This design was run with a modified .lib file in place of the original IHP SG13G2 PDK's. Gate delays, capacitances and power were changed (see the excerpt below), so these are not the results of the original IHP SG13G2. The PDK's .lef, .gds and wire RC files are unchanged.

==> src/rtl/demodulador_fsk_pkg.sv <==
// Shared types and helpers for the FSK demodulator: FSM encoding,
// accumulator width and the magnitude function used by the bit decision.
package demod_pkg;

    typedef enum logic [0:0] {
        IDLE = 1'b0,
        RECV = 1'b1
    } estado_t;

    // 16 samples of up to 255 each side gives +/-4080, which fits in 14 signed bits.
    localparam int ACC_W = 14;

    function automatic logic [ACC_W-1:0] abs_acc(input logic signed [ACC_W-1:0] v);
        logic signed [ACC_W-1:0] neg;
        neg = -v;
        return v[ACC_W-1] ? neg : v;
    endfunction

endpackage

==> src/rtl/demodulador_fsk_if.sv <==
// Sample-in / byte-out bundle between the sample source and the demodulator.
// Handshake: there is no backpressure. A sample is consumed on every rising
// clk edge where amostra_valida=1; sinc is only meaningful together with
// amostra_valida. byte_valido is a single-cycle strobe qualifying dado_rx and
// erro_rx, which hold their value between strobes.
interface demodulador_fsk_if #(
    parameter int W = 8
);
    logic [7:0]   amostra;
    logic         amostra_valida;
    logic         sinc;
    logic [W-1:0] dado_rx;
    logic         byte_valido;
    logic         erro_rx;
    logic         ocupado;
    logic [0:0]   estado_dbg;

    modport master (
        output amostra, amostra_valida, sinc,
        input  dado_rx, byte_valido, erro_rx, ocupado, estado_dbg
    );

    modport slave (
        input  amostra, amostra_valida, sinc,
        output dado_rx, byte_valido, erro_rx, ocupado, estado_dbg
    );
endinterface

==> src/rtl/demodulador_fsk_detector_bit.sv <==
// Per-bit half-window detector: accumulates first-half samples minus
// second-half samples and decides the bit on the last sample of the window.
module detector_bit
    import demod_pkg::*;
#(
    parameter int SAMPLES_PER_BIT = 32,
    parameter int THRESH          = 1024,
    parameter int GUARD           = 512,
    localparam int IDX_W          = $clog2(SAMPLES_PER_BIT)
) (
    input  logic             clk,
    input  logic             rst_n,
    input  logic [7:0]       amostra,
    input  logic             valid,
    input  logic [IDX_W-1:0] index,
    input  logic             clear,
    output logic             bit_ok,
    output logic             bit_rx,
    output logic             ambiguo
);

    localparam logic [ACC_W-1:0] LIM_T  = ACC_W'(THRESH);
    localparam logic [ACC_W-1:0] LIM_LO = ACC_W'(THRESH - GUARD);
    localparam logic [ACC_W-1:0] LIM_HI = ACC_W'(THRESH + GUARD - 1);

    logic signed [ACC_W-1:0] acc_q;
    logic signed [ACC_W-1:0] acc_base;
    logic signed [ACC_W-1:0] acc_next;
    logic signed [ACC_W-1:0] amostra_ext;
    logic        [ACC_W-1:0] mag;

    // The 128 offset appears equally in both halves, so raw samples are used.
    always_comb begin
        amostra_ext = $signed({{(ACC_W-8){1'b0}}, amostra});
        acc_base    = clear ? '0 : acc_q;
        acc_next    = index[IDX_W-1] ? (acc_base - amostra_ext) : (acc_base + amostra_ext);
        mag         = abs_acc(acc_next);
        bit_ok      = valid & (&index);
        bit_rx      = (mag < LIM_T);
        ambiguo     = (mag >= LIM_LO) && (mag <= LIM_HI);
    end

    always_ff @(posedge clk or negedge rst_n) begin
        if (!rst_n) begin
            acc_q <= '0;
        end else if (valid) begin
            acc_q <= bit_ok ? '0 : acc_next;
        end
    end

endmodule

==> src/rtl/demodulador_fsk.sv <==
// FSK demodulator top: sync-driven FSM, sample/bit counters, LSB-first
// shift register and the registered byte outputs.
module demodulador_fsk
    import demod_pkg::*;
#(
    parameter int SAMPLES_PER_BIT = 32,
    parameter int BITS_PER_BYTE   = 8,
    parameter int THRESH          = 1024,
    parameter int GUARD           = 512
) (
    input  logic             clk,
    input  logic             rst_n,
    demodulador_fsk_if.slave bus
);

    localparam int IDX_W = $clog2(SAMPLES_PER_BIT);
    localparam int BIT_W = $clog2(BITS_PER_BYTE);

    localparam logic [0:0]       S_IDLE   = IDLE;
    localparam logic [0:0]       S_RECV   = RECV;
    localparam logic [BIT_W-1:0] LAST_BIT = BIT_W'(BITS_PER_BYTE - 1);

    logic [0:0]               estado_q;
    logic [IDX_W-1:0]         idx_q;
    logic [IDX_W-1:0]         idx_eff;
    logic [BIT_W-1:0]         bit_cnt_q;
    logic [BITS_PER_BYTE-1:0] shreg_q;
    logic [BITS_PER_BYTE-1:0] shreg_next;
    logic [BITS_PER_BYTE-1:0] dado_q;
    logic                     sticky_q;
    logic                     erro_q;
    logic                     byte_valido_q;

    logic resync;
    logic det_valid;
    logic bit_ok;
    logic bit_rx;
    logic ambiguo;

    // A valid sinc always forces index 0, so it can never complete a bit.
    always_comb begin
        resync     = bus.amostra_valida & bus.sinc;
        det_valid  = bus.amostra_valida & (resync | (estado_q == S_RECV));
        idx_eff    = resync ? '0 : idx_q;
        shreg_next = {bit_rx, shreg_q[BITS_PER_BYTE-1:1]};
    end

    detector_bit #(
        .SAMPLES_PER_BIT (SAMPLES_PER_BIT),
        .THRESH          (THRESH),
        .GUARD           (GUARD)
    ) u_detector (
        .clk     (clk),
        .rst_n   (rst_n),
        .amostra (bus.amostra),
        .valid   (det_valid),
        .index   (idx_eff),
        .clear   (resync),
        .bit_ok  (bit_ok),
        .bit_rx  (bit_rx),
        .ambiguo (ambiguo)
    );

    always_ff @(posedge clk or negedge rst_n) begin
        if (!rst_n) begin
            estado_q      <= S_IDLE;
            idx_q         <= '0;
            bit_cnt_q     <= '0;
            shreg_q       <= '0;
            sticky_q      <= 1'b0;
            dado_q        <= '0;
            erro_q        <= 1'b0;
            byte_valido_q <= 1'b0;
        end else begin
            byte_valido_q <= 1'b0;
            if (resync) begin
                estado_q  <= S_RECV;
                idx_q     <= IDX_W'(1);
                bit_cnt_q <= '0;
                shreg_q   <= '0;
                sticky_q  <= 1'b0;
            end else if (det_valid) begin
                idx_q <= idx_q + IDX_W'(1);
                if (bit_ok) begin
                    shreg_q <= shreg_next;
                    if (bit_cnt_q == LAST_BIT) begin
                        dado_q        <= shreg_next;
                        erro_q        <= sticky_q | ambiguo;
                        byte_valido_q <= 1'b1;
                        bit_cnt_q     <= '0;
                        sticky_q      <= 1'b0;
                    end else begin
                        bit_cnt_q <= bit_cnt_q + BIT_W'(1);
                        sticky_q  <= sticky_q | ambiguo;
                    end
                end
            end
        end
    end

    assign bus.dado_rx     = dado_q;
    assign bus.erro_rx     = erro_q;
    assign bus.byte_valido = byte_valido_q;
    assign bus.ocupado     = (estado_q == S_RECV);
    assign bus.estado_dbg  = estado_q;

endmodule

==> src/flat_wrapper.sv <==
// flat-port wrapper written by rule: the top's interface ports become plain ports
module demodulador_fsk_flat import demod_pkg::*;
#(
    parameter int SAMPLES_PER_BIT = 32,
    parameter int BITS_PER_BYTE   = 8,
    parameter int THRESH          = 1024,
    parameter int GUARD           = 512
)
  (clk, rst_n, bus_amostra, bus_amostra_valida, bus_sinc, bus_dado_rx, bus_byte_valido, bus_erro_rx, bus_ocupado, bus_estado_dbg);
  demodulador_fsk_if bus_i ();
  input  logic clk;
  input  logic rst_n;
  input wire logic [$bits(bus_i.amostra)-1:0] bus_amostra;
  input wire logic [$bits(bus_i.amostra_valida)-1:0] bus_amostra_valida;
  input wire logic [$bits(bus_i.sinc)-1:0] bus_sinc;
  output wire logic [$bits(bus_i.dado_rx)-1:0] bus_dado_rx;
  output wire logic [$bits(bus_i.byte_valido)-1:0] bus_byte_valido;
  output wire logic [$bits(bus_i.erro_rx)-1:0] bus_erro_rx;
  output wire logic [$bits(bus_i.ocupado)-1:0] bus_ocupado;
  output wire logic [$bits(bus_i.estado_dbg)-1:0] bus_estado_dbg;
  assign bus_i.amostra = bus_amostra;
  assign bus_i.amostra_valida = bus_amostra_valida;
  assign bus_i.sinc = bus_sinc;
  assign bus_dado_rx = bus_i.dado_rx;
  assign bus_byte_valido = bus_i.byte_valido;
  assign bus_erro_rx = bus_i.erro_rx;
  assign bus_ocupado = bus_i.ocupado;
  assign bus_estado_dbg = bus_i.estado_dbg;
  demodulador_fsk #(.SAMPLES_PER_BIT(SAMPLES_PER_BIT), .BITS_PER_BYTE(BITS_PER_BYTE), .THRESH(THRESH), .GUARD(GUARD)) u_core (.clk(clk), .rst_n(rst_n), .bus(bus_i));
endmodule
==> config.mk <==
export PLATFORM = ihp-sg13g2
export DESIGN_NAME = demodulador_fsk_flat
export DESIGN_NICKNAME = d
export VERILOG_FILES = /design/src/rtl/demodulador_fsk_pkg.sv /design/src/rtl/demodulador_fsk_if.sv /design/src/rtl/demodulador_fsk_detector_bit.sv /design/src/rtl/demodulador_fsk.sv /design/src/flat_wrapper.sv
export SDC_FILE = /design/constraint.sdc
export NUM_CORES = 1
export LEC_CHECK = 0
export BUFFER_PORTS_ARGS = -buffer_cell sg13g2_buf_4
export CAP_MARGIN = 20
export CORE_ASPECT_RATIO = 0.7
export CORE_UTILIZATION = 62
export CTS_CLUSTER_SIZE = 7
export DETAILED_ROUTE_END_ITERATION = 6
export HOLD_SLACK_MARGIN = 0.05
export LIB_FILES = /design/modified/sg13g2_stdcell_typ_1p20V_25C.lib
export PLACE_DENSITY = 0.88
export REMOVE_ABC_BUFFERS = 1
export SYNTH_ARGS = -nofsm -noshare
export SYNTH_HDL_FRONTEND = slang
export SYNTH_SLANG_ARGS = --single-unit
==> constraint.sdc <==
create_clock -name clk -period 3.8 [get_ports clk]
set_clock_uncertainty 0.05 [all_clocks]
set_input_delay 0.57 -clock clk [delete_from_list [all_inputs] [get_ports clk]]
set_output_delay 0.57 -clock clk [all_outputs]
set_load 0.02 [all_outputs]
==> ihp-sg13g2_excerpts/config.mk <==
# Excerpt of ihp-sg13g2/config.mk
# The design's config.mk overrides what is set with ?=.
export DONT_USE_CELLS += \
sg13g2_lgcp_1 \
sg13g2_sighold \
sg13g2_slgcp_1 \
sg13g2_dfrbp_2
export MIN_ROUTING_LAYER    ?= Metal2
export MAX_ROUTING_LAYER    ?= Metal5
==> ihp-sg13g2_excerpts/tech.lef <==
# Excerpt of ihp-sg13g2/lef/sg13g2_tech.lef
LAYER Metal2
  TYPE ROUTING ;
  DIRECTION VERTICAL ;
  PITCH 0.48 ;
  WIDTH 0.20 ;
END Metal2
LAYER Metal3
  TYPE ROUTING ;
  DIRECTION HORIZONTAL ;
  PITCH 0.42 ;
  WIDTH 0.20 ;
END Metal3
LAYER Metal4
  TYPE ROUTING ;
  DIRECTION VERTICAL ;
  PITCH 0.48 ;
  WIDTH 0.20 ;
END Metal4
LAYER Metal5
  TYPE ROUTING ;
  DIRECTION HORIZONTAL ;
  PITCH 0.42 ;
  WIDTH 0.20 ;
END Metal5
# Excerpt of ihp-sg13g2/lef/sg13g2_stdcell.lef
SITE CoreSite
  CLASS CORE ;
  SIZE 0.48 BY 3.78 ;
END CoreSite
==> ihp-sg13g2_excerpts/setRC.tcl <==
# Excerpt of ihp-sg13g2/setRC.tcl
# Resistance in kohm and capacitance in pF, per um of wire. Final timing uses extracted values instead.
set_layer_rc -layer Metal2 -resistance 2.53519E-03 -capacitance 1.69121E-04
set_layer_rc -layer Metal3 -resistance 1.54329E-03 -capacitance 1.82832E-04
set_layer_rc -layer Metal4 -resistance 6.31424E-04 -capacitance 1.66454E-04
set_layer_rc -layer Metal5 -resistance 6.84051E-04 -capacitance 8.57431E-05
set_wire_rc -signal -resistance 2.07259E-03 -capacitance 1.73072E-04
set_wire_rc -clock -resistance 2.48603E-03 -capacitance 1.44812E-04
==> ihp-sg13g2_excerpts/modified/cells.lib <==
/* modified .lib: these are not the original PDK's values */
/* An excerpt, not the whole library; the values are the modified ones that the flow read. Cells:
   for some kinds of gate, the type with the most instances after synthesis of run 1. It also covers
   part of the worst setup path after synthesis of run 1. Delay tables are given for some arcs of
   that path, cut to the rows and columns near its slews and loads. Where several tables fit an
   arc's edges, the slowest sets its delay; tables that set no delay on this path are left out. The
   other tables are samples, cut to their first index points. Everything else is left out. */
/* /design/modified/sg13g2_stdcell_typ_1p20V_25C.lib (modified) */
library (sg13g2_stdcell_typ_1p20V_25C) {
  delay_model : table_lookup;
  capacitive_load_unit (1,pf);
  leakage_power_unit : "1pW";
  time_unit : "1ns";
  voltage_unit : "1V";
  nom_voltage : 1.2;
  power_lut_template (POWER_7x7ds1) {
    variable_1 : input_transition_time;
    variable_2 : total_output_net_capacitance;
  }
  lu_table_template (TIMING_DELAY_7x7ds1) {
    variable_1 : input_net_transition;
    variable_2 : total_output_net_capacitance;
  }
  power_lut_template (passive_POWER_7x1ds1) {
    variable_1 : input_transition_time;
  }
  cell (sg13g2_a21o_1) {
    area : 12.7008;
    pin (X) {
      direction : "output";
      function : "((A1*A2)+B1)";
      timing () {
        related_pin : "B1";
        timing_sense : positive_unate;
        timing_type : combinational;
        when : "(A1 * !A2)";
        cell_fall (TIMING_DELAY_7x7ds1) {
          index_1 ("0.0186, 0.0966, 0.174");
          index_2 ("0.001, 0.0234");
          values ( \
            "0.114478, 0.196536", \
            "0.155639, 0.238169", \
            "0.185621, 0.270081" \
          );
        }
      }
    }
    pin (A1) {
      direction : "input";
      capacitance : 0.00274476;
    }
    pin (A2) {
      direction : "input";
      capacitance : 0.00283541;
    }
    pin (B1) {
      direction : "input";
      capacitance : 0.00265795;
    }
  }
  cell (sg13g2_a21oi_1) {
    area : 9.072;
    cell_leakage_power : 141.951;
    pin (Y) {
      direction : "output";
      function : "!((A1*A2)+B1)";
    }
    pin (A1) {
      direction : "input";
      capacitance : 0.00304406;
    }
    pin (A2) {
      direction : "input";
      capacitance : 0.00307998;
    }
    pin (B1) {
      direction : "input";
      capacitance : 0.00290707;
    }
  }
  cell (sg13g2_and2_1) {
    area : 9.072;
    cell_leakage_power : 119.721;
    pin (X) {
      direction : "output";
      function : "(A*B)";
      timing () {
        related_pin : "A";
        timing_sense : positive_unate;
        timing_type : combinational;
        cell_rise (TIMING_DELAY_7x7ds1) {
          index_1 ("0.0186, 0.0966, 0.174");
          index_2 ("0.001, 0.0234");
          values ( \
            "0.0470712, 0.0959082", \
            "0.0699259, 0.119454", \
            "0.0849238, 0.135038" \
          );
        }
      }
    }
    pin (A) {
      direction : "input";
      capacitance : 0.0020849;
    }
    pin (B) {
      direction : "input";
      capacitance : 0.00207962;
    }
  }
  cell (sg13g2_buf_1) {
    area : 7.2576;
    cell_leakage_power : 195.261;
    pin (X) {
      direction : "output";
      function : "A";
    }
    pin (A) {
      direction : "input";
      capacitance : 0.00251236;
    }
  }
  cell (sg13g2_buf_8) {
    area : 23.5872;
    pin (X) {
      direction : "output";
      function : "A";
      timing () {
        related_pin : "A";
        timing_sense : positive_unate;
        timing_type : combinational;
        cell_rise (TIMING_DELAY_7x7ds1) {
          index_1 ("0.0186, 0.0966, 0.174, 0.3294");
          index_2 ("0.001, 0.1872");
          values ( \
            "0.0625748, 0.144156", \
            "0.10492, 0.187818", \
            "0.132469, 0.217567", \
            "0.172305, 0.262401" \
          );
        }
      }
    }
    pin (A) {
      direction : "input";
      capacitance : 0.00950802;
    }
  }
  cell (sg13g2_dfrbpq_1) {
    area : 48.9888;
    cell_leakage_power : 918.929;
    pin (Q) {
      direction : "output";
      function : "IQ";
      timing () {
        related_pin : "CLK";
        timing_sense : non_unate;
        timing_type : rising_edge;
        cell_rise (TIMING_DELAY_7x7ds1) {
          index_1 ("0.0186, 0.0966, 0.174");
          index_2 ("0.001, 0.0234, 0.039");
          values ( \
            "0.135991, 0.192754, 0.230439", \
            "0.168678, 0.225941, 0.263727", \
            "0.19101, 0.248168, 0.285944" \
          );
        }
      }
    }
    pin (CLK) {
      direction : "input";
      capacitance : 0.00240962;
      internal_power () {
        rise_power (passive_POWER_7x1ds1) {
          index_1 ("0.0186, 0.0966, 0.174");
          values ( \
            "0.0110468, 0.0106605, 0.0106869" \
          );
        }
      }
    }
    pin (D) {
      direction : "input";
      capacitance : 0.00123507;
    }
    pin (RESET_B) {
      direction : "input";
      capacitance : 0.00442539;
    }
    ff (IQ,IQN) {
      clear : "RESET_B'";
      clocked_on : "CLK";
      next_state : "D";
    }
  }
  cell (sg13g2_inv_1) {
    area : 5.4432;
    cell_leakage_power : 60.4831;
    pin (Y) {
      direction : "output";
      function : "!(A)";
      timing () {
        related_pin : "A";
        timing_sense : negative_unate;
        timing_type : combinational;
        cell_rise (TIMING_DELAY_7x7ds1) {
          index_1 ("0.0186, 0.0966, 0.174");
          index_2 ("0.001, 0.0234, 0.039");
          values ( \
            "0.0238551, 0.0984804, 0.148639", \
            "0.0462067, 0.14776, 0.199917", \
            "0.0573728, 0.186795, 0.245035" \
          );
        }
      }
    }
    pin (A) {
      direction : "input";
      capacitance : 0.00312552;
    }
  }
  cell (sg13g2_mux2_1) {
    area : 18.144;
    cell_leakage_power : 396.606;
    pin (X) {
      direction : "output";
      function : "(!S*A0)+(S*A1)";
      timing () {
        related_pin : "A0";
        timing_sense : positive_unate;
        timing_type : combinational;
        cell_rise (TIMING_DELAY_7x7ds1) {
          index_1 ("0.0186, 0.0966");
          index_2 ("0.001, 0.0234, 0.039");
          values ( \
            "0.0715415, 0.135491, 0.175688", \
            "0.103701, 0.167952, 0.208236" \
          );
        }
      }
      internal_power () {
        related_pin : "S";
        rise_power (POWER_7x7ds1) {
          index_1 ("0.0186, 0.0966");
          index_2 ("0.001, 0.0234, 0.039");
          values ( \
            "0.00880447, 0.00917365, 0.00920032", \
            "0.00871587, 0.00906633, 0.00912298" \
          );
        }
      }
    }
    pin (A0) {
      direction : "input";
      capacitance : 0.00311422;
    }
    pin (A1) {
      direction : "input";
      capacitance : 0.00323076;
    }
    pin (S) {
      direction : "input";
      capacitance : 0.00565635;
    }
  }
  cell (sg13g2_nand2_1) {
    area : 7.2576;
    cell_leakage_power : 98.3072;
    pin (Y) {
      direction : "output";
      function : "!(A*B)";
      internal_power () {
        related_pin : "B";
        rise_power (POWER_7x7ds1) {
          index_1 ("0.0186, 0.0966");
          index_2 ("0.001, 0.0234, 0.039");
          values ( \
            "0.0013427, 0.00144426, 0.00142727", \
            "0.0012377, 0.00135056, 0.00135414" \
          );
        }
      }
    }
    pin (A) {
      direction : "input";
      capacitance : 0.00239532;
    }
    pin (B) {
      direction : "input";
      capacitance : 0.00247184;
    }
  }
  cell (sg13g2_nand2_2) {
    area : 10.8864;
    pin (Y) {
      direction : "output";
      function : "!(A*B)";
      timing () {
        related_pin : "A";
        timing_sense : negative_unate;
        timing_type : combinational;
        cell_fall (TIMING_DELAY_7x7ds1) {
          index_1 ("0.174, 0.3294, 0.6408");
          index_2 ("0.001, 0.0468, 0.078");
          values ( \
            "0.0707375, 0.240836, 0.324415", \
            "0.0893125, 0.307028, 0.404732", \
            "0.116229, 0.405675, 0.529702" \
          );
        }
      }
    }
    pin (A) {
      direction : "input";
      capacitance : 0.00464104;
    }
    pin (B) {
      direction : "input";
      capacitance : 0.0047419;
    }
  }
  cell (sg13g2_nor2_1) {
    area : 7.2576;
    cell_leakage_power : 70.485;
    pin (Y) {
      direction : "output";
      function : "!(A+B)";
    }
    pin (A) {
      direction : "input";
      capacitance : 0.00297987;
    }
    pin (B) {
      direction : "input";
      capacitance : 0.00286068;
    }
  }
  cell (sg13g2_nor4_2) {
    area : 21.7728;
    pin (Y) {
      direction : "output";
      function : "!(A+B+C+D)";
      timing () {
        related_pin : "B";
        timing_sense : negative_unate;
        timing_type : combinational;
        cell_rise (TIMING_DELAY_7x7ds1) {
          index_1 ("0.0186, 0.0966");
          index_2 ("0.001, 0.0468");
          values ( \
            "0.109594, 0.392645", \
            "0.135725, 0.420145" \
          );
        }
      }
    }
    pin (A) {
      direction : "input";
      capacitance : 0.0056437;
    }
    pin (B) {
      direction : "input";
      capacitance : 0.00560282;
    }
    pin (C) {
      direction : "input";
      capacitance : 0.00555862;
    }
    pin (D) {
      direction : "input";
      capacitance : 0.00542329;
    }
  }
  cell (sg13g2_o21ai_1) {
    area : 9.072;
    cell_leakage_power : 181.095;
    pin (Y) {
      direction : "output";
      function : "!((A1+A2)*B1)";
      timing () {
        related_pin : "A1";
        timing_sense : negative_unate;
        timing_type : combinational;
        cell_rise (TIMING_DELAY_7x7ds1) {
          index_1 ("0.0186, 0.0966");
          index_2 ("0.001, 0.0234, 0.039");
          values ( \
            "0.0554784, 0.18561, 0.274717", \
            "0.0791391, 0.212507, 0.301848" \
          );
        }
      }
    }
    pin (A1) {
      direction : "input";
      capacitance : 0.0030344;
    }
    pin (A2) {
      direction : "input";
      capacitance : 0.00300654;
    }
    pin (B1) {
      direction : "input";
      capacitance : 0.00288867;
    }
  }
  cell (sg13g2_or2_1) {
    area : 9.072;
    cell_leakage_power : 101.108;
    pin (X) {
      direction : "output";
      function : "(A+B)";
      timing () {
        related_pin : "B";
        timing_sense : positive_unate;
        timing_type : combinational;
        cell_fall (TIMING_DELAY_7x7ds1) {
          index_1 ("0.0186, 0.0966, 0.174");
          index_2 ("0.001, 0.0234");
          values ( \
            "0.0834358, 0.146271", \
            "0.114438, 0.178112", \
            "0.136426, 0.20157" \
          );
        }
      }
    }
    pin (A) {
      direction : "input";
      capacitance : 0.00283906;
    }
    pin (B) {
      direction : "input";
      capacitance : 0.00264169;
    }
  }
  cell (sg13g2_xnor2_1) {
    area : 14.5152;
    cell_leakage_power : 175.29;
    pin (Y) {
      direction : "output";
      function : "!(A^B)";
    }
    pin (A) {
      direction : "input";
      capacitance : 0.00528448;
    }
    pin (B) {
      direction : "input";
      capacitance : 0.00478301;
    }
  }
  cell (sg13g2_xor2_1) {
    area : 14.5152;
    pin (X) {
      direction : "output";
      function : "(A^B)";
      timing () {
        related_pin : "B";
        timing_sense : positive_unate;
        timing_type : combinational;
        when : "!A";
        cell_rise (TIMING_DELAY_7x7ds1) {
          index_1 ("0.0966, 0.174, 0.3294");
          index_2 ("0.001, 0.0234");
          values ( \
            "0.126349, 0.281835", \
            "0.151687, 0.307263", \
            "0.189096, 0.345054" \
          );
        }
      }
    }
    pin (A) {
      direction : "input";
      capacitance : 0.00540055;
    }
    pin (B) {
      direction : "input";
      capacitance : 0.00482747;
    }
  }
}
# results with the modified .lib
### Word-level counts from Yosys, hierarchy flattened

Index checks and enable logic that the tools add are counted.

* register bits: 42
* latch bits: 0
* memory bits (writable): 0
* bits in read-only memories: 0
* input port bits: 12
* output and inout port bits: 12
* word-level logic and storage cells: 52
* memories kept: 0

* add/subtract/negate cells: 5
* multiply operators: 0
* divide/modulo/power cells: 0
* order comparisons: 3
* eq/ne operators: 1
* shift operators: 0
* multiplexer cells: 22
* bitwise operators: 6
* reductions and logical operators: 6

Operator list (count)
* $mux W14: 4
* $mux W8: 3
* $mux W5: 3
* $add A14 B9 Y14: 1
* $ge A14 B10 Y1 const B: 1
* $le A14 B11 Y1 const B: 1
* $lt A14 B11 Y1 const B: 1
* $neg A14 Y14: 1
* $sub A14 B9 Y14: 1
* $mux W3: 4
* $mux W1: 8
* $add A5 B1 Y5 const B: 1
* $reduce_and A5 Y1: 1
* $reduce_and A4 Y1: 1
* $reduce_bool A2 Y1: 2
* $add A3 B1 Y3 const B: 1
* $and A1 B1 Y1: 3
* $eq A3 B3 Y1 const B: 1
* $or A1 B1 Y1: 2
* $reduce_and A2 Y1: 1
* $logic_and A1 B1 Y1: 1
* $not A1 Y1: 1

### Longest topological paths before layout

Gate-level depths: netlist of run 1.

* depth after elaboration: 13
* gate-level depth with buffers: 17
* depth with buffers taken out: 13

### Modules after synthesis

From an unflattened synthesis of run 1, not the netlist that was laid out.

* cells, all modules: 458
* area, all modules: 6232.1 µm²

By module, submodules not included
* detector_bit: times used 1, cells an instance 352, area an instance 4094.7 µm², sequential area each 685.8 µm²
* demodulador_fsk: times used 1, cells an instance 106, area an instance 2137.4 µm², sequential area each 1322.7 µm²

### Worst setup path after synthesis of run 1

OpenSTA, ideal clock, no wires.

* path type: input to register
* from: input bus_amostra[1]
* to: register u_core.erro_q (netlist: u_core.bus.erro_rx)
* library setup time: 0.115 ns
* arrival: 2.903 ns
* required time: 3.635 ns
* slack: 0.732 ns
* stages on the path: 15
* buffers on the path: 2
* cell sequence: buf_16 -> nor4_2 -> buf_8 -> a22oi_1 -> or2_1 -> a21o_1 -> a221oi_1 -> a21o_2 -> a21oi_2 -> nor4_2 -> xor2_1 -> nand2_2 -> xnor2_1 -> a221oi_1 -> a21oi_1

* word-level cells in the longest chain between the ends: 7
* elaborated cells between the ends (all ways): 9
* classes of those cells: 3 x add/sub; 2 x order compare; 2 x mux; 1 x bitwise; 1 x reduce/logical

Ends and longest elaborated chain
* start: declaration: RTL line flat_wrapper.sv:13 `input wire logic [$bits(bus_i.amostra)-1:0] bus_amostra;`
* $add A14 B9 Y14 / $sub A14 B9 Y14 (equally long branches): RTL line demodulador_fsk_detector_bit.sv:36 `acc_next = index[IDX_W-1] ? (acc_base - amostra_ext) : (acc_base + amostra_ext);`
* $mux W14 (*): RTL line demodulador_fsk_detector_bit.sv:36
* $neg A14 Y14: RTL line demodulador_fsk_pkg.sv:15 `neg = -v;`
* $mux W14 (*): RTL line demodulador_fsk_pkg.sv:16 `return v[ACC_W-1] ? neg : v;`
* $ge A14 B10 Y1 / $le A14 B11 Y1 (equally long branches): RTL line demodulador_fsk_detector_bit.sv:40 `ambiguo = (mag >= LIM_LO) && (mag <= LIM_HI);`
* $logic_and A1 B1 Y1 (*): RTL line demodulador_fsk_detector_bit.sv:40
* $or A1 B1 Y1 (*): RTL line demodulador_fsk.sv:88 `erro_q <= sticky_q | ambiguo;`
* end signal: assignment: RTL line demodulador_fsk.sv:88
* end: declaration: RTL line demodulador_fsk.sv:31 `logic erro_q;`

Every way passes the cells marked *; elsewhere a longest branch is shown, timed or not.
A chain may end at the register's enable or synchronous reset.

### Worst setup path after layout of run 1

* from: input bus_amostra[0]
* to: register u_core.erro_q (netlist: u_core.bus.erro_rx)

Same word-level chain as after synthesis.

### Use of the excerpt's cells after synthesis of run 1

Instances and area
* nand2_1: count 55, total area 399.2 µm²
* nor2_1: count 42, total area 304.8 µm²
* dfrbpq_1: count 41, total area 2008.5 µm²
* a21oi_1: count 36, total area 326.6 µm²
* o21ai_1: count 34, total area 308.4 µm²
* buf_1: count 25, total area 181.4 µm²
* inv_1: count 21, total area 114.3 µm²
* mux2_1: count 19, total area 344.7 µm²
* xnor2_1: count 18, total area 261.3 µm²
* a21o_1: count 12, total area 152.4 µm²
* or2_1: count 12, total area 108.9 µm²
* xor2_1: count 10, total area 145.2 µm²
* and2_1: count 7, total area 63.5 µm²
* nand2_2: count 3, total area 32.7 µm²
* buf_8: count 2, total area 47.2 µm²
* nor4_2: count 2, total area 43.5 µm²
* other types (18): count 125, total area 1403.6 µm²
* total: count 464, total area 6246.3 µm²

### Worst setup path after synthesis of run 1, arc by arc

OpenSTA, ideal clock, no wires.

* path type: input to register
* input arrival: 0.5700 ns

Arcs
* buf_16: arc A -> X, edge in and out fall -> fall, input slew 0.0000 ns, load 0.0335 pF, cell delay 0.0672 ns
* nor4_2: arc B -> Y, edge in and out fall -> rise, input slew 0.0242 ns, load 0.0124 pF, cell delay 0.1820 ns
* buf_8: arc A -> X, edge in and out rise -> rise, input slew 0.1699 ns, load 0.0315 pF, cell delay 0.1450 ns
* a22oi_1: arc A2 -> Y, edge in and out rise -> fall, input slew 0.0403 ns, load 0.0057 pF, cell delay 0.0977 ns
* or2_1: arc B -> X, edge in and out fall -> fall, input slew 0.0830 ns, load 0.0026 pF, cell delay 0.1135 ns
* a21o_1: arc B1 -> X, edge in and out fall -> fall, input slew 0.0272 ns, load 0.0054 pF, cell delay 0.1350 ns
* a221oi_1: arc B2 -> Y, edge in and out fall -> rise, input slew 0.0440 ns, load 0.0178 pF, cell delay 0.3384 ns
* a21o_2: arc A2 -> X, edge in and out rise -> rise, input slew 0.3652 ns, load 0.0079 pF, cell delay 0.2636 ns
* a21oi_2: arc A1 -> Y, edge in and out rise -> fall, input slew 0.0538 ns, load 0.0057 pF, cell delay 0.0753 ns
* nor4_2: arc A -> Y, edge in and out fall -> rise, input slew 0.0572 ns, load 0.0049 pF, cell delay 0.1517 ns
* xor2_1: arc B -> X, edge in and out rise -> rise, input slew 0.1081 ns, load 0.0157 pF, cell delay 0.2320 ns
* nand2_2: arc A -> Y, edge in and out rise -> fall, input slew 0.1900 ns, load 0.0104 pF, cell delay 0.1084 ns
* xnor2_1: arc B -> Y, edge in and out fall -> fall, input slew 0.0823 ns, load 0.0030 pF, cell delay 0.1266 ns
* a221oi_1: arc A2 -> Y, edge in and out fall -> rise, input slew 0.0494 ns, load 0.0031 pF, cell delay 0.1900 ns
* a21oi_1: arc A2 -> Y, edge in and out rise -> fall, input slew 0.1395 ns, load 0.0012 pF, cell delay 0.1070 ns

* arrival: 2.9034 ns
* required time: 3.6349 ns
* slack: 0.7316 ns

# results with the modified .lib
==> results of run 1 <==
## cell usage after synthesis, types with 11 or more instances
cell type  count  area share
inv_1         21       0.018
a22oi_1       19       0.033
a21o_1        12       0.024
a221oi_1      12       0.028
a21oi_1       36       0.052
nand3_1       24       0.035
dfrbpq_1      41        0.32
nand2_1       55       0.064
buf_1         25       0.029
mux2_1        19       0.055
xnor2_1       18       0.042
buf_2         11       0.016
o21ai_1       34       0.049
or2_1         12       0.017
nor2_1        42       0.049
## worst max-delay path, stage by stage
cell and delay (ns):
buf_4 0.09, nor4_2 0.30, a21o_1 0.25, nand3_1 0.12, a21o_1 0.18, a221oi_1 0.44, a21oi_2 0.27, xnor2_1 0.22
a221oi_1 0.28, or4_1 0.19, nand2_2 0.10, xnor2_1 0.16, a221oi_1 0.26, a21oi_1 0.13
## metal layers
metal | vias to the layer above | share of wire | global-route usage
Metal4 | 4 | 0.049 | 0
Metal1 | 1712 | - | -
Metal5 | - | 0.00061 | 0
Metal2 | 1542 | 0.50 | 0.2181
Metal3 | 139 | 0.45 | 0.1389
## power groups by stage
stage / Clock [mW] / Sequential (mW) / Combinational, mW
floorplan: 0 / 0.742 / 0.344
global placement: 0 / 0.746 / 0.458
detailed placement: 0 / 0.748 / 0.481
CTS: 0.195 / 0.740 / 0.484
global route: 0.214 / 0.751 / 0.552
finish: 0.190 / 0.742 / 0.493
## logic make-up after synthesis
family / count (synthesis) / share of synthesized area
compound gates: 118 / 0.1986
xor+xnor: 28 / 0.06507
buf+inv: 63 / 0.08511
flops: 41 / 0.3216
mux: 19 / 0.05519
simple gates: 195 / 0.2745
## layout by cell type, fill, tap and decap left out, types with 18 or more instances in the layout
| cell | n |
|---|---|
| xnor2_1 | 18 |
| nand2_1 | 55 |
| inv_1 | 21 |
| buf_4 | 32 |
| a21oi_1 | 36 |
| buf_1 | 47 |
| mux2_1 | 19 |
| o21ai_1 | 34 |
| a22oi_1 | 19 |
| dfrbpq_1 | 41 |
| nand3_1 | 24 |
| nor2_1 | 42 |
## path summary, 6_finish.rpt
path,from,endpoint
max reg2reg,u_core.idx_q[4]$_DFFE_PN0P_,u_core.bus.erro_rx$_DFFE_PN0P_
min in group asynchronous,rst_n,u_core.bit_cnt_q[2]$_DFFE_PN0P_
max in group asynchronous,rst_n,u_core.u_detector.acc_q[11]$_DFFE_PN0P_
min,u_core.bus.dado_rx[1]$_DFFE_PN0P_,u_core.bus.dado_rx[1]$_DFFE_PN0P_
max,bus_amostra[0],u_core.bus.erro_rx$_DFFE_PN0P_
min reg2reg,u_core.bus.dado_rx[1]$_DFFE_PN0P_,u_core.bus.dado_rx[1]$_DFFE_PN0P_
## final cells by class
class                           count  area, µm²  area share
Sequential cell                    41       2009      0.3027
Timing Repair Buffer               63      624.2     0.09407
Inverter                           21      114.3     0.01723
Multi-Input combinational cell    360       3707      0.5587
Clock buffer                       16      181.4     0.02734
## sequential cells by signal, summed over array words and instances (netlist names)
| signal | cells |
|---|---|
| u_core.bit_cnt_q | 3 |
| u_core.bus.byte_valido | 1 |
| u_core.bus.dado_rx | 8 |
| u_core.bus.erro_rx | 1 |
| u_core.bus.estado_dbg | 1 |
| u_core.idx_q | 5 |
| u_core.shreg_q | 7 |
| u_core.sticky_q | 1 |
| u_core.u_detector.acc_q | 14 |
## through the flow
stage,util,std cells,power [mW]
global route,0.6994,501,1.517
detailed placement,0.6802,485,1.229
CTS,0.6994,501,1.418
global placement,0.6802,485,1.204
floorplan,-,422,1.086
finish,0.6994,501,1.424
==> flow_summary.toml, run 1 <==
[power_and_ir_drop]
ir_worst_vdd_mv = 3.724
clockPowerShare = 0.133
pwr_density_cell_nw_per_um2 = 214.7
p_leak_nw = 345.2
internal-power_uw = 980.2
pwr-share-comb = 0.346
swShare = 0.3117
seq_power_share = 0.521
p_switching_uw = 444.0

[placed_design]
place_congestion = 0.4930
dp_hpwl_mm = 9.229
post_dp_cell_area_um2 = 6454
portBuffers = 23
pre_cts_slack_ns = 0.1167

[cts]
worstSkewPairLatency_ns = 0.25
h-tree-depth = 3
tritoncts = "built"
cts-resized-gates = 0
post-cts-setup-buffers = 0
path_clk_slew_ns = 0.05
ctsRootBufferMaster = "buf_4"
clock_sinks = 41
hold_buffers = 0
cts_buffers = 9
clockBufferDepth = 2

[sta]
hold_viol_final = 0
max_slew_margin = 0.7947
setup_slack_ns = 0.2937
fin_tns_setup_ns = 0
drv_fanout = 0
hold-worst-slack_ns = 0.2354
maxSlewViolCount = 0
post-route-period-util = 0.9227
fin_crit_ns = 3.506
worst_pin_slew_ns = 0.5149
fmaxAchievable_ghz = 0.2852
rsz0062_at_grt = "false"
setup_viol = 0

[worst_setup_path]
rrSetupSlack_ns = 0.58
reg2reg_depth = 14
path_class = "input port to flop"
critPathMaxFanout = 7
critPathCaptureType = "flop"
required_ns = 3.88
worstPathArrival_ns = 3.59
startpoint_type = "input port"

[routing]
via_per_inst = 6.780
drt-total-wl_mm = 11.47
num_vias = 3397
first_pass_iters = 5
drt-initial-drc-count = 277
routedLengthmetal2_mm = 5.764
ant_nets = 0
wl_metal3_mm = 5.136
drc = 0
route.metal4.wl_um = 558
wire_per_inst_um = 22.89

[grt]
grt_pass1_wl_mm = 19.32
grtUsageTotal = 0.08687
grt_overflow = 0
grt_max_degree = 9
antenna_found_initial = 0
grt_pass1_vias = 3260

[finish]
area_delta_synth_final_pct = 6.216
diodes = 0
drive_above_1_share = 0.08383
fin_area_um2 = 6635
fillers = 467
nets = 508

[die]
num_rows = 21
die-height_um = 119.0
n_tap_cell = 0
initial_utilization = 0.6584
die_area_um2 = 18440
die_x_um = 155.0
coreArea_um2 = 9488
pin_count = 24

[logic_synthesis]
ys_types = 34
synthCells = 464
avgSynthCellArea_um2 = 13.46
ys_ff_latch = 41
synth-main-ff-cell = "dfrbpq_1"
syn-cell-area_um2 = 6247
ys_seq_area_frac = 0.3216
yosys_warnings = 1

[min_path]
hold_path.class = "flop to flop"
hold_depth = 1

[status]
outcome = "finished, final reports clean"

[job]
drv_cap = 0
(Power assumes the default switching activity.)
==> inputs of run 2 (changes only) <==
- CELL_PAD_IN_SITES_DETAIL_PLACEMENT: unset -> 0
- CELL_PAD_IN_SITES_GLOBAL_PLACEMENT: unset -> 1
- CORE_UTILIZATION: 62 -> 48
- GPL_ROUTABILITY_DRIVEN: unset -> 0
# results with the modified .lib
==> run 2 against run 1 <==
Against the previous run:
- clock power is 3% higher
- first-iteration DRC count decreased by 48%
- utilization shrank 16 points
- setup slack gained 0.12 ns
- flip-flop and latch count is the same
- sequential share of layout area is 0.083 points lower
- total power grew 0.22%
==> flow_summary.toml, run 2 (same netlist as run 1, synthesis figures left out) <==
[placed_design]
dp_hpwl_mm = 9.237
portBuffers = 23
place_inst = 486
pre_cts_slack_ns = -0.02353
post_dp_cell_area_um2 = 6463

[worst_setup_path]
cp_slowest_cell = "a221oi_1"
worstPathArrival_ns = 3.48
path_cells = "buf_4 > nor4_2 > a22oi_1 > xnor2_1 > a221oi_1 > nand3b_1 > a21oi_2 > xnor2_1 > a221oi_1 > or4_1 > nand2_2 > xnor2_1 > a221oi_1 > a21oi_1"
critPathMaxFanout = 7
critPathCaptureType = "flop"
path_class = "input port to flop"
required_ns = 3.89
cpPeakStageDelay_ns = 0.40
startpoint_type = "input port"

[die]
die_area_um2 = 22350
pin_count = 24
coreArea_um2 = 12320
die-height_um = 130.4
num_rows = 24
die_x_um = 171.4
initial_utilization = 0.5069
n_tap_cell = 0

[finish]
final_cells = 503
top_register = "u_core.u_detector.acc_q"
drive_above_1_share = 0.08748
layout_commonest_cell = "nand2_1"
fin_area_um2 = 6653
area_delta_synth_final_pct = 6.506
layout_common_cells = "nand2_1 (55), buf_1 (47), nor2_1 (42)"
largest_register_ffs = 14
diodes = 0
nets = 510

[sta]
worst_pin_slew_ns = 0.4519
setup_viol = 0
fin_crit_ns = 3.386
rsz0062_at_grt = "false"
maxSlewViolCount = 0
hold_viol_final = 0
max_slew_margin = 0.8198
fin_tns_setup_ns = 0
post-route-period-util = 0.8912
drv_fanout = 0
setup_slack_ns = 0.4136
fmaxAchievable_ghz = 0.2953

[power_and_ir_drop]
internal-power_uw = 981.3
seq_power_share = 0.520
swShare = 0.3122
p_leak_nw = 641.0
p_switching_uw = 445.7
total_power_mw = 1.428
pwr_density_cell_nw_per_um2 = 214.6
pwr-share-comb = 0.343
ir_worst_vdd_mv = 1.467
clockPowerShare = 0.136

[cts]
path_clk_slew_ns = 0.05
cts_buffers = 9
h-tree-depth = 3
tritoncts = "built"
cts-resized-gates = 0
ctsRootBufferMaster = "buf_4"
clockBufferDepth = 2
clock_sinks = 41
worstSkewPairLatency_ns = 0.26

[routing]
first_pass_iters = 4
num_vias = 3288
drc = 0
via_per_inst = 6.537
ant_nets = 0
drt-initial-drc-count = 145
wire_per_inst_um = 23.11
drt-total-wl_mm = 11.62

[min_path]
hold_path.class = "flop to flop"

[status]
outcome = "finished, final reports clean"

[grt]
grt_max_degree = 9
grt_overflow = 0
grtUsageTotal = 0.07166
grt_pass1_wl_mm = 19.68
grt_pass1_vias = 3307
antenna_found_initial = 0

[job]
drv_cap = 0
## run 2: worst max-delay path: cells and delay by family
kind	cells	cell delay [ns]
buf+inv	1	0.09
simple gates	4	0.86
xor+xnor	3	0.61
compound gates	6	1.33
## run 2: path summary, 6_finish.rpt
check	startpoint	endpoint	depth (start not counted)	slack, ns
worst max-delay path	bus_amostra[0]	u_core.bus.erro_rx$_DFFE_PN0P_	14	0.41
worst min-delay path	u_core.shreg_q[1]$_DFFE_PN0P_	u_core.bus.dado_rx[0]$_DFFE_PN0P_	1	0.23
worst max register to register	u_core.idx_q[4]$_DFFE_PN0P_	u_core.bus.erro_rx$_DFFE_PN0P_	15	0.68
worst min register to register	u_core.shreg_q[1]$_DFFE_PN0P_	u_core.bus.dado_rx[0]$_DFFE_PN0P_	1	0.23
max in group asynchronous	rst_n	u_core.shreg_q[7]$_DFFE_PN0P_	4	2.49
min in group asynchronous	rst_n	u_core.bus.dado_rx[1]$_DFFE_PN0P_	1	0.45
## run 2: final cells by class
cell class              count  area (µm²)
flip-flops and latches     41        2009
clock buffers              16       181.4
fillers                   724        5670
inverters                  21       114.3
repair buffers             65       642.3
multi-input cells         360        3707
## run 2: power by group through the flow
stage | Sequential [mW] | Combinational (mW) | Clock, mW
floorplan | 0.742 | 0.344 | 0
global placement | 0.748 | 0.469 | 0
detailed placement | 0.749 | 0.479 | 0
CTS | 0.741 | 0.482 | 0.200
global route | 0.752 | 0.555 | 0.219
finish | 0.743 | 0.490 | 0.195
## run 2: routing by layer
layer	vias up	global-route usage	wire [µm]
Metal1	1711	-	-
Metal2	1509	0.1685	6010
Metal3	68	0.1220	5314
Metal4	0	0	298
Metal5	-	0	0
## run 2: repair_timing
action,4_1_cts,5_1_grt
setup endpoints to repair,0,1
hold buffers,0,0
setup buffers,0,1
## run 2: through the flow
| step | util | hold WS [ns] |
|---|---|---|
| finish | 0.5399 | 0.2346 |
| global route | 0.5399 | 0.2479 |
| CTS | 0.5392 | 0.2394 |
| detailed placement | 0.5244 | 0.2227 |
| global placement | 0.5244 | 0.2216 |
| floorplan | - | 0.2124 |
==> inputs of run 3 (changes only) <==
- ABC_CLOCK_PERIOD_IN_PS: unset -> 3800
- PLACE_DENSITY: 0.88 -> 0.89
# results with the modified .lib
==> run 3 against run 2 <==
Against the previous run:
- critical path depth stayed put
- flip-flop and latch count unchanged
- die area stayed put
- clock power is essentially flat
- count of clock-buffer cells in the layout stayed put
- critical path type unchanged
==> flow_summary.toml, run 3 (same netlist as run 1, synthesis figures left out) <==
[status]
outcome = "finished, final reports clean"

[sta]
fin_crit_ns = 3.595
drv_fanout = 0
fmaxAchievable_ghz = 0.2782
rsz0062_at_grt = "false"
max_slew_margin = 0.7849
maxSlewViolCount = 0
setup_slack_ns = 0.2052
setup_viol = 0
post-route-period-util = 0.9460
hold_viol_final = 0
worst_pin_slew_ns = 0.5393

[worst_setup_path]
timing.rr.end = "u_core.bus.erro_rx$_DFFE_PN0P_"
worstPathArrival_ns = 3.67
rrSetupSlack_ns = 0.34
startpoint_type = "input port"
required_ns = 3.88
critPathMaxFanout = 7
path_class = "input port to flop"
reg2reg_from = "u_core.idx_q[4]$_DFFE_PN0P_"
reg2reg_depth = 14
critPathCaptureType = "flop"

[routing]
drt-initial-drc-count = 199
drc = 0
first_pass_iters = 4
wire_per_inst_um = 24.37
wl_metal3_mm = 5.598
ant_nets = 0
num_vias = 3356
drt-total-wl_mm = 12.24
routedLengthmetal2_mm = 6.241
route.metal4.wl_um = 396
via_per_inst = 6.685

[placed_design]
dp_hpwl_mm = 9.682
portBuffers = 23
place_inst = 486
pre_cts_slack_ns = -0.003900

[power_and_ir_drop]
p_leak_nw = 643.4
total_power_mw = 1.433
pwr_density_cell_nw_per_um2 = 215.8
ir_worst_vdd_mv = 4.517

[finish]
top_register = "u_core.u_detector.acc_q"
layout_commonest_cell = "nand2_1"
diodes = 0
final_cells = 502
layout_common_cells = "nand2_1 (55), buf_1 (48), nor2_1 (42)"
fillers = 727
multiInputGateArea_um2 = 3707
largest_register_ffs = 14
fin_util = 0.5390
ff_latch_area_um2 = 2009
area_delta_synth_final_pct = 6.332
drive_above_1_share = 0.08367
nets = 509

[grt]
grt_max_degree = 9
antenna_found_initial = 0
grt_overflow = 0
grtUsageTotal = 0.07360
grt_pass1_wl_mm = 19.84
grt_pass1_vias = 3270

[min_path]
hold-path-endpoint = "u_core.bus.dado_rx[0]$_DFFE_PN0P_"
hp-start = "u_core.shreg_q[1]$_DFFE_PN0P_"
hold_depth = 1
hold_path.class = "flop to flop"

[die]
n_tap_cell = 0
coreArea_um2 = 12320
initial_utilization = 0.5069
die_area_um2 = 22350
pin_count = 24
die-height_um = 130.4
num_rows = 24
die_x_um = 171.4

[cts]
ctsRootBufferMaster = "buf_4"
post-cts-setup-buffers = 0
clockBufferDepth = 2
path_clk_slew_ns = 0.05
h-tree-depth = 3
worstSkewPairLatency_ns = 0.26
clock_sinks = 41
cts-resized-gates = 0
hold_buffers = 0
tritoncts = "built"
cts_buffers = 9

[job]
drv_cap = 0
[run 3: routing by layer]
layer   global-route usage  up-vias  part of all wire
Metal5                   0        -                 0
Metal4           0.0001984        0             0.032
Metal3              0.1237      100              0.46
Metal2              0.1748     1540              0.51
Metal1                   -     1716                 -
[run 3: how the worst max path moves through the flow]
stage,startpoint,endpoint,slack [ns],cells past startpoint
after floorplan,bus_sinc,u_core.bus.erro_rx$_DFFE_PN0P_,0.38,11
after global placement,bus_amostra[0],u_core.bus.erro_rx$_DFFE_PN0P_,0.14,14
after detailed placement,bus_amostra[0],u_core.bus.erro_rx$_DFFE_PN0P_,-0.004,14
after CTS,bus_amostra[0],u_core.bus.erro_rx$_DFFE_PN0P_,0.28,14
after global routing,bus_amostra[0],u_core.bus.erro_rx$_DFFE_PN0P_,0.10,14
final,bus_amostra[0],u_core.bus.erro_rx$_DFFE_PN0P_,0.21,14
[run 3: stage by stage]
step	TNS [ns]	instance area [µm²]	hold slack, ns
floorplan	0	5830	0.2124
global placement	0	6461	0.2213
detailed placement	-0.003900	6461	0.2240
CTS	0	6643	0.2348
global route	0	6643	0.2458
finish	0	6643	0.2349
[run 3: layout make-up]
| class | instances | share of cell area |
|---|---|---|
| Clock buffer | 16 | 0.02731 |
| Inverter | 21 | 0.01721 |
| Multi-Input combinational cell | 360 | 0.5580 |
| Sequential cell | 41 | 0.3024 |
| Timing Repair Buffer | 64 | 0.09506 |
[run 3: worst max-delay path: stages]
cell,delay [ns]
buf_4,0.08
nor4_2,0.36
a21o_1,0.28
nand3_1,0.13
a21o_1,0.18
a221oi_1,0.48
a21oi_2,0.26
xnor2_1,0.24
a221oi_1,0.29
or4_1,0.18
nand2_2,0.09
xnor2_1,0.15
a221oi_1,0.24
a21oi_1,0.14
[run 3: report_power, final]
group | internal (mW) | total, mW | switching, mW
combinational | 0.202 | 0.500 | 0.298
sequential | 0.678 | 0.740 | 0.0619
clock | 0.101 | 0.194 | 0.0924
